==> src/rtl/mips_pkg.sv <==
// Shared types and address-field width helpers for the MIPS instruction cache.
package mips_pkg;

    localparam int WORD_W = 32;

    typedef enum logic {
        IDLE = 1'b0,
        FILL = 1'b1
    } icache_state_t;

    function automatic int off_w(input int line_words);
        return $clog2(line_words);
    endfunction

    function automatic int idx_w(input int lines);
        return $clog2(lines);
    endfunction

    function automatic int tag_w(input int lines, input int line_words);
        return WORD_W - 2 - $clog2(lines) - $clog2(line_words);
    endfunction

endpackage

==> src/rtl/mips_icache_tag_array.sv <==
// Tag and valid storage for the direct-mapped icache, with flush-clear and hit compare.
module icache_tag_array
    import mips_pkg::*;
#(
    parameter int LINES = 16,
    parameter int TAG_W = 24
) (
    input  logic                       clk,
    input  logic                       reset,
    input  logic                       flush,
    input  logic                       inv_en,
    input  logic [idx_w(LINES)-1:0]    inv_idx,
    input  logic                       wr_en,
    input  logic [idx_w(LINES)-1:0]    wr_idx,
    input  logic [TAG_W-1:0]           wr_tag,
    input  logic [idx_w(LINES)-1:0]    rd_idx,
    input  logic [TAG_W-1:0]           rd_tag,
    output logic                       hit
);

    logic [LINES-1:0] valid;
    logic [TAG_W-1:0] tags [LINES];

    always_ff @(posedge clk or posedge reset) begin
        if (reset) begin
            valid <= '0;
        end else if (flush) begin
            valid <= '0;
        end else begin
            if (inv_en) valid[inv_idx] <= 1'b0;
            if (wr_en)  valid[wr_idx]  <= 1'b1;
        end
    end

    // Tags are not reset; the valid bits alone qualify them.
    always_ff @(posedge clk) begin
        if (wr_en) tags[wr_idx] <= wr_tag;
    end

    assign hit = valid[rd_idx] && (tags[rd_idx] == rd_tag);

endmodule

==> src/rtl/mips_icache.sv <==
// Direct-mapped read-only instruction cache with combinational hit path and line fill.
// Optional hit/miss counters are enabled with ICACHE_STATS_EN.
module mips_icache
    import mips_pkg::*;
#(
    parameter int LINES      = 16,
    parameter int LINE_WORDS = 4
) (
    input  logic        clk,
    input  logic        reset,
    input  logic        cpu_req,
    input  logic [31:0] cpu_addr,
    output logic [31:0] cpu_rdata,
    output logic        cpu_ready,
    input  logic        flush,
    output logic        mem_req,
    output logic [31:0] mem_addr,
    input  logic [31:0] mem_rdata,
    input  logic        mem_valid
`ifdef ICACHE_STATS_EN
    ,
    output logic [31:0] hit_count,
    output logic [31:0] miss_count
`endif
);

    localparam int OW = off_w(LINE_WORDS);
    localparam int IW = idx_w(LINES);
    localparam int TW = tag_w(LINES, LINE_WORDS);

    logic [OW-1:0] a_off;
    logic [IW-1:0] a_idx;
    logic [TW-1:0] a_tag;
    logic          unused_addr_bits;

    assign a_off            = cpu_addr[OW+1:2];
    assign a_idx            = cpu_addr[OW+IW+1:OW+2];
    assign a_tag            = cpu_addr[31:OW+IW+2];
    assign unused_addr_bits = ^cpu_addr[1:0];

    icache_state_t state;
    logic [TW-1:0] fill_tag;
    logic [IW-1:0] fill_idx;
    logic [OW-1:0] cnt;

    logic [WORD_W-1:0] data_mem [LINES][LINE_WORDS];

    logic tag_hit, hit, miss_start, accept, last_word;

    assign hit        = cpu_req && tag_hit;
    assign miss_start = (state == IDLE) && cpu_req && !tag_hit && !flush;
    assign accept     = (state == FILL) && mem_valid && !flush;
    assign last_word  = (cnt == OW'(LINE_WORDS - 1));

    icache_tag_array #(
        .LINES (LINES),
        .TAG_W (TW)
    ) u_tags (
        .clk     (clk),
        .reset   (reset),
        .flush   (flush),
        .inv_en  (miss_start),
        .inv_idx (a_idx),
        .wr_en   (accept && last_word),
        .wr_idx  (fill_idx),
        .wr_tag  (fill_tag),
        .rd_idx  (a_idx),
        .rd_tag  (a_tag),
        .hit     (tag_hit)
    );

    always_ff @(posedge clk or posedge reset) begin
        if (reset) begin
            state    <= IDLE;
            cnt      <= '0;
            fill_tag <= '0;
            fill_idx <= '0;
        end else begin
            case (state)
                IDLE: begin
                    if (miss_start) begin
                        state    <= FILL;
                        fill_tag <= a_tag;
                        fill_idx <= a_idx;
                        cnt      <= '0;
                    end
                end
                FILL: begin
                    if (flush) begin
                        state <= IDLE;
                        cnt   <= '0;
                    end else if (mem_valid) begin
                        cnt <= cnt + 1'b1;
                        if (last_word) state <= IDLE;
                    end
                end
                default: state <= IDLE;
            endcase
        end
    end

    always_ff @(posedge clk) begin
        if (accept) data_mem[fill_idx][cnt] <= mem_rdata;
    end

    // A flush cycle stalls even on a tag match, since the line is about to vanish.
    assign cpu_ready = !cpu_req || ((state == IDLE) && tag_hit && !flush);
    assign cpu_rdata = data_mem[a_idx][a_off];
    assign mem_req   = (state == FILL);
    assign mem_addr  = mem_req ? {fill_tag, fill_idx, cnt, 2'b00} : 32'h0;

`ifdef ICACHE_STATS_EN
    always_ff @(posedge clk or posedge reset) begin
        if (reset) begin
            hit_count  <= '0;
            miss_count <= '0;
        end else begin
            if ((state == IDLE) && hit) hit_count <= hit_count + 32'd1;
            if (miss_start)             miss_count <= miss_count + 32'd1;
        end
    end
`endif

endmodule

==> config.mk <==
export PLATFORM = asap7
export DESIGN_NAME = mips_icache
export DESIGN_NICKNAME = d
export VERILOG_FILES = /design/src/rtl/mips_pkg.sv /design/src/rtl/mips_icache_tag_array.sv /design/src/rtl/mips_icache.sv
export SDC_FILE = /design/constraint.sdc
export NUM_CORES = 2
export LEC_CHECK = 0
export ABC_AREA = 1
export ABC_CLOCK_PERIOD_IN_PS = 470
export BUFFER_PORTS_ARGS = -buffer_cell BUFx2_ASAP7_75t_R
export CORE_MARGIN = 1.5
export CORE_UTILIZATION = 52
export CORNER = TC
export CTS_CLUSTER_SIZE = 14
export DETAILED_ROUTE_END_ITERATION = 12
export GPL_TIMING_DRIVEN = 0
export PLACE_DENSITY = 0.81
export SYNTH_ARGS = -nofsm -noshare
export SYNTH_HDL_FRONTEND = slang
export SYNTH_SLANG_ARGS = --single-unit
export TNS_END_PERCENT = 30
==> constraint.sdc <==
# times in ps, capacitances in fF
create_clock -name clk -period 470 [get_ports clk]
set_clock_uncertainty 5 [all_clocks]
set_input_delay 47 -clock clk [delete_from_list [all_inputs] [get_ports clk]]
set_output_delay 47 -clock clk [all_outputs]
set_load 0.5 [all_outputs]
Yosys cells after proc, flatten, opt, wreduce, memory -nomap -nowiden
Memory sizes are Yosys's and may differ from the RTL's.
Cells that the tools add are included.
{ "word_totals": {"mem_bits_rw": 2432, "register_bits": 47, "word_cells": 72, "input_bits": 69, "memories": 2} }
{ "classes": {"n_reduce_logical": 18, "addsub": 1, "muxes": 29, "order_cmp": 7, "bitwise_logic": 6, "n_eq_ne": 4} }
{ "mem_list": {"columns": ["name", "depth", "word_bits", "read_ports", "rd_clocked_by_memory_dff", "write_ports", "line_no", "rtl"], "rows": [
  ["data_mem", 16, 128, 1, 0, 1, "mips_icache.sv:46", "logic [WORD_W-1:0] data_mem [LINES][LINE_WORDS];"],
  ["u_tags.tags", 16, 24, 1, 0, 1, "mips_icache_tag_array.sv:22", "logic [TAG_W-1:0] tags [LINES];"]
]} }
{ "ops": {"columns": ["cell", "count"], "rows": [
  ["128-bit two-way mux", 1],
  ["32-bit two-way mux", 4],
  ["32-bit binary-select mux with 2-bit select", 1],
  ["32-bit demux with 2-bit select", 1],
  ["16-bit two-way mux", 4],
  ["24-bit equality test", 1],
  ["16-bit AND", 1],
  ["16-bit inverter", 1],
  ["16-bit bitwise OR", 1],
  ["1-bit logical AND", 12],
  ["4-bit by 5-bit < comparator with 1-bit output, second input constant", 2],
  ["1-bit two-way mux", 10],
  ["1-bit demux with 4-bit select", 2],
  ["4-bit by 1-bit greater-or-equal comparator with 1-bit output, second input constant", 2],
  ["3-bit greater-or-equal comparator, second input constant", 2],
  ["2-bit two-way mux", 3],
  ["2-bit inverter with 3-bit output", 2],
  ["1-bit binary-select mux with 4-bit select", 1],
  ["2-bit case mux with 2 select lines", 1],
  ["2-bit AND reduction", 2],
  ["1-bit zero test", 3],
  ["3-bit by 1-bit < comparator with 1-bit output, second input constant", 1],
  ["3-bit inequality test, second input constant", 1],
  ["2-bit by 1-bit adder with 2-bit output, second input constant", 1],
  ["5 further kinds", 5]
]} }

Longest topological paths before layout
{ "depth": {"ltp_word": 11, "mapped_depth": 20} }

Cells and area by module
Synthesis repeated with hierarchy kept, for this count alone.
{ "hier_totals": {"cells_unflattened": 14321, "hier_area_um2": 1821.611} }
{ "modules_own_cells": {"columns": ["module", "cells_per_inst", "n_inst", "seq_area_each_um2", "area_each_um2"], "rows": [
  ["mips_icache", 11809, 1, 608.948, 1509.919],
  ["icache_tag_array", 2512, 1, 118.040, 311.691]
]} }

Worst setup path after synthesis
No wires, ideal clock.
{ "synth_timing": {"kind": "input -> output", "start": "input cpu_addr[4]", "end": "output cpu_rdata[17]", "slack_ps": 55.9, "t_arrival_ps": 362.1, "stages": 12, "path_buffers": 5, "path_cell_list": "BUFx4f -> INVx4 -> BUFx3 -> NOR2x1 -> BUFx2 -> BUFx2 -> BUFx2 -> AO22x1 -> OA21x2 -> OR4x1 -> OA21x2 -> AO22x1"} }
{ "synth_via": {"elab_chain_cells": 4} }
{ "synth_lines": {"columns": ["item", "line_no", "rtl"], "rows": [
  ["start: declaration", "mips_icache.sv:12", "input logic [31:0] cpu_addr,"],
  ["memory read 16 x 128 bit", null, null],
  ["32-bit binary-select mux with 2-bit select", "mips_icache.sv:108", "assign cpu_rdata = data_mem[a_idx][a_off];"],
  ["32-bit two-way mux (not written as such) (2 in a row)", "mips_icache.sv:108", null],
  ["end: declaration", "mips_icache.sv:13", "output logic [31:0] cpu_rdata,"]
]} }
Every way passes these cells. The select of a mux whose other input is x is not followed.

Worst setup path after layout
{ "layout_timing": {"start": "input cpu_addr[4]", "end": "output cpu_rdata[19]"} }
Same word-level chain as after synthesis.

==> run metrics <==
outcome complete, but fails checks; failing checks setup timing; via count 142.9k; HPWL Detailed 49.81 mm; final setup TNS -2642 ps; register area share after synthesis 43.19%; vias in the first global route 111.6k; post-synth top area share 42.13%; Die Ht 59.89 um; crit-path max FO 8; PwrDens 9002 nW/um2; Critical Path AT 456 ps; DRC viols 0; Setup CP Type in2out; Worst Path Required 418 ps; YS warnings 1; Worst Setup SP cpu_addr[4]; routing usage on M3 40.08%; critical-path cell list BUFx12f > INVx5 > BUFx12f > NOR2x2 > BUFx6f > BUFx12f > BUFx12f > AO22x2 > OA21x2 > OR4x1 > NAND3x1 > OAI21x1 > BUFx3; Fin. Hold Viols 0; Bufs on Longest Clock Path 4; global-route wire length before repair 89.89 mm; Post-Route WL 71.35 mm; Crit. End Element output port; Die Wd 59.89 um; H-tree depth 4; final setup violation count 287; top_reg_cell synth DFFHQNx1; core area 3224 um2; post-synth top area cell DFFHQNx1; WP buf/inv 7; gpl congestion 0.7549; initial detailed-routing violation count 4021; fmax 1.969 GHz; Top Usage Layer GRT M2; crit-path leading delay family buffers and inverters; CTS sink count 2479; final-layout fill cell count 15.30k; PortBufs 125; final worst path period need 507.8 ps; XOR/XNOR Fraction of Synth Area 0.08662%; RSZ-0062 raised after global routing yes; largest family of logic cells by synthesized area compound AO/OA/AOI/OAI gates; Root Buffer BUFx16f; pre-CTS setup slack -196.4 ps; Synth Instances 13.79k; Multi-input gate area 772.0 um2; FF+latch count, synth 2479; most frequent CP cell BUFx12f; Compound-Gate Fraction of Synth Area 27.67%; die footprint 3587 um2; crit start category input port; share of layout cells above drive strength 1 17.71%; Async S/R FF share, synth 1.896%; peak supply drop 4511 uV; Worst Hold Launch mem_rdata[26]; post-route setup slack -37.83 ps; HP Class in2reg; Netlist cell types 43; CTS buffer count 199; commonest cells in the netlist NOR2x1 (2622), DFFHQNx1 (2432), INVx1 (2319); final critical-path share of the clock period 108.0%; Mapped Area 1683 um2; worst r2r src mem_req; Starting Density 52.21%; Via-to-Cell Ratio 9.453; wire length per cell 4.720 um; GRT M2 Usage 41.10%; Tightest Pin Transition 208.1 ps; max_cap viols 0; Storage cell area 727.0 um2; clk slew on worst S/H paths 14 ps; First-pass DRT Iterations 6; gr usage total 22.32%; Leak 1839 nW; largest net degree at the start of global routing 26; post-synthesis adder-cell area fraction 0%; most frequent cell after synthesis NOR2x1; slowest stage delay, CP 43 ps; P&R area growth vs syn 10.55%; CTS tree done; row cnt 210; Diodes inserted 0; top cells by area, synth DFFHQNx1 (42%), NOR2x1 (14%), AO21x1 (11%); CP max stage cell OR4x1; global-route track usage on M4 18.41%; Layout Nets 14.53k; I/O pin cnt 135; count of final max-slew check failures 0; GRT overflow 0; Worst-Skew Late Latency 136 ps; fraction of the mapped netlist area in simple logic gates 17.94%; syn_area_per_cell 0.1221 um2; Slew HR 34.98%; Final ANT Viol Nets 0
==> registers in the layout, indices dropped and copies added (netlist names) <==
name,flops
data_mem,2048
u_tags.valid,16
fill_idx,4
cnt,2
u_tags.tags,384
fill_tag,24
mem_req,1
==> per-stage QoR <==
step / power [mW] / hold slack, ps / area, um2 / util, % / instances
4_1_cts: 16.44 / 0.02201 / 1843 / 57.16 / 15060
2_1_floorplan: 9.323 / 49.90 / 1685 / - / 13830
6_report: 16.75 / 18.54 / 1861 / 57.72 / 15120
3_3_place_gp: 9.876 / 59.14 / 1713 / 53.13 / 14590
3_5_place_dp: 9.900 / 58.87 / 1713 / 53.14 / 14590
5_1_grt: 16.82 / 16.04 / 1861 / 57.72 / 15120
==> logic make-up after synthesis <==
kind of cell	Yosys count
AND/OR/NAND/NOR	3403
buffers and inverters	3454
XOR/XNOR	9
flip-flops	2479
other	2
AO/OA/AOI/OAI	4438
==> worst reg2reg max path, stage by stage, from the launching register on <==
cell and delay, ps:
DFFASRHQNx1 56, BUFx2 35, NOR2x1 20, AND2x2 28, AND3x1 26, BUFx2 43, BUFx2 71, NAND2x1 77
BUFx2 67, NOR2x1 23, AO21x1 19
==> area by class of cell <==
cell class / instances / area share, %
clock inverters: 7 / 0.1207
multi-input cells: 7850 / 41.48
plain buffers: 1120 / 5.811
well taps: 632 / 0.9903
repair buffers: 434 / 2.162
clock buffers: 220 / 4.760
tie cells: 49 / 0.1152
inverters: 2327 / 5.490
flip-flops and latches: 2479 / 39.07
==> routing by layer <==
| layer | up-vias | routed length (um) | share of wire, % |
|---|---|---|---|
| M1 | 45250 | - | - |
| M2 | 73870 | 16790 | 24 |
| M3 | 19110 | 29930 | 42 |
| M4 | 4046 | 17780 | 25 |
| M5 | 596 | 6008 | 8.4 |
| M6 | 41 | 735 | 1.0 |
| M7 | - | 100 | 0.14 |
==> worst paths after layout <==
check / endpoint / slack [ps] / depth (start not counted)
max: cpu_rdata[19] / -38 / 13
min: data_mem[1][26] / 19 / 5
max reg2reg: data_mem[6][42] / -17 / 10
min reg2reg: u_tags.tags[12][16] / 60 / 2
max in group asynchronous: u_tags.valid[8] / 353 / 9
min in group asynchronous: fill_tag[22] / 35 / 9
==> timing repair <==
item                                    CTS  global route
gates cloned                              6            20
endpoints found under the setup margin  511           660
endpoints found under the hold margin   183             0
gates resized for setup                 673           320
hold buffers                            146             0
setup buffers                            89            48
pin swaps                                48           120
==> power breakdown <==
group	internal, mW	leakage (nW)	switching (mW)
Combinational	0.921	1150	1.56
Sequential	7.35	539	0.183
Clock	4.27	146	2.47
==> layout by cell type, fill, tap and decap left out, drive strengths merged, types with 2 or more instances in the layout <==
cell type / instances
NOR2: 2623
DFFHQN: 2432
INV: 2330
AO21: 2170
BUF: 1774
AO22: 896
OA21: 624
NAND2: 574
OAI21: 346
AO221: 183
AOI21: 175
OR4: 56
DFFASRHQN: 47
TIEHI: 47
OR3: 31
NAND3: 30
AND2: 29
AOI22: 24
AND4: 21
AND3: 15
AOI211: 10
OR5: 9
AOI221: 7
XOR2: 7
NOR3: 6
AND5: 5
OR2: 4
CKINVDC: 4
XNOR2: 2
TIELO: 2
No activity file was read; power rests on OpenSTA's default activity.
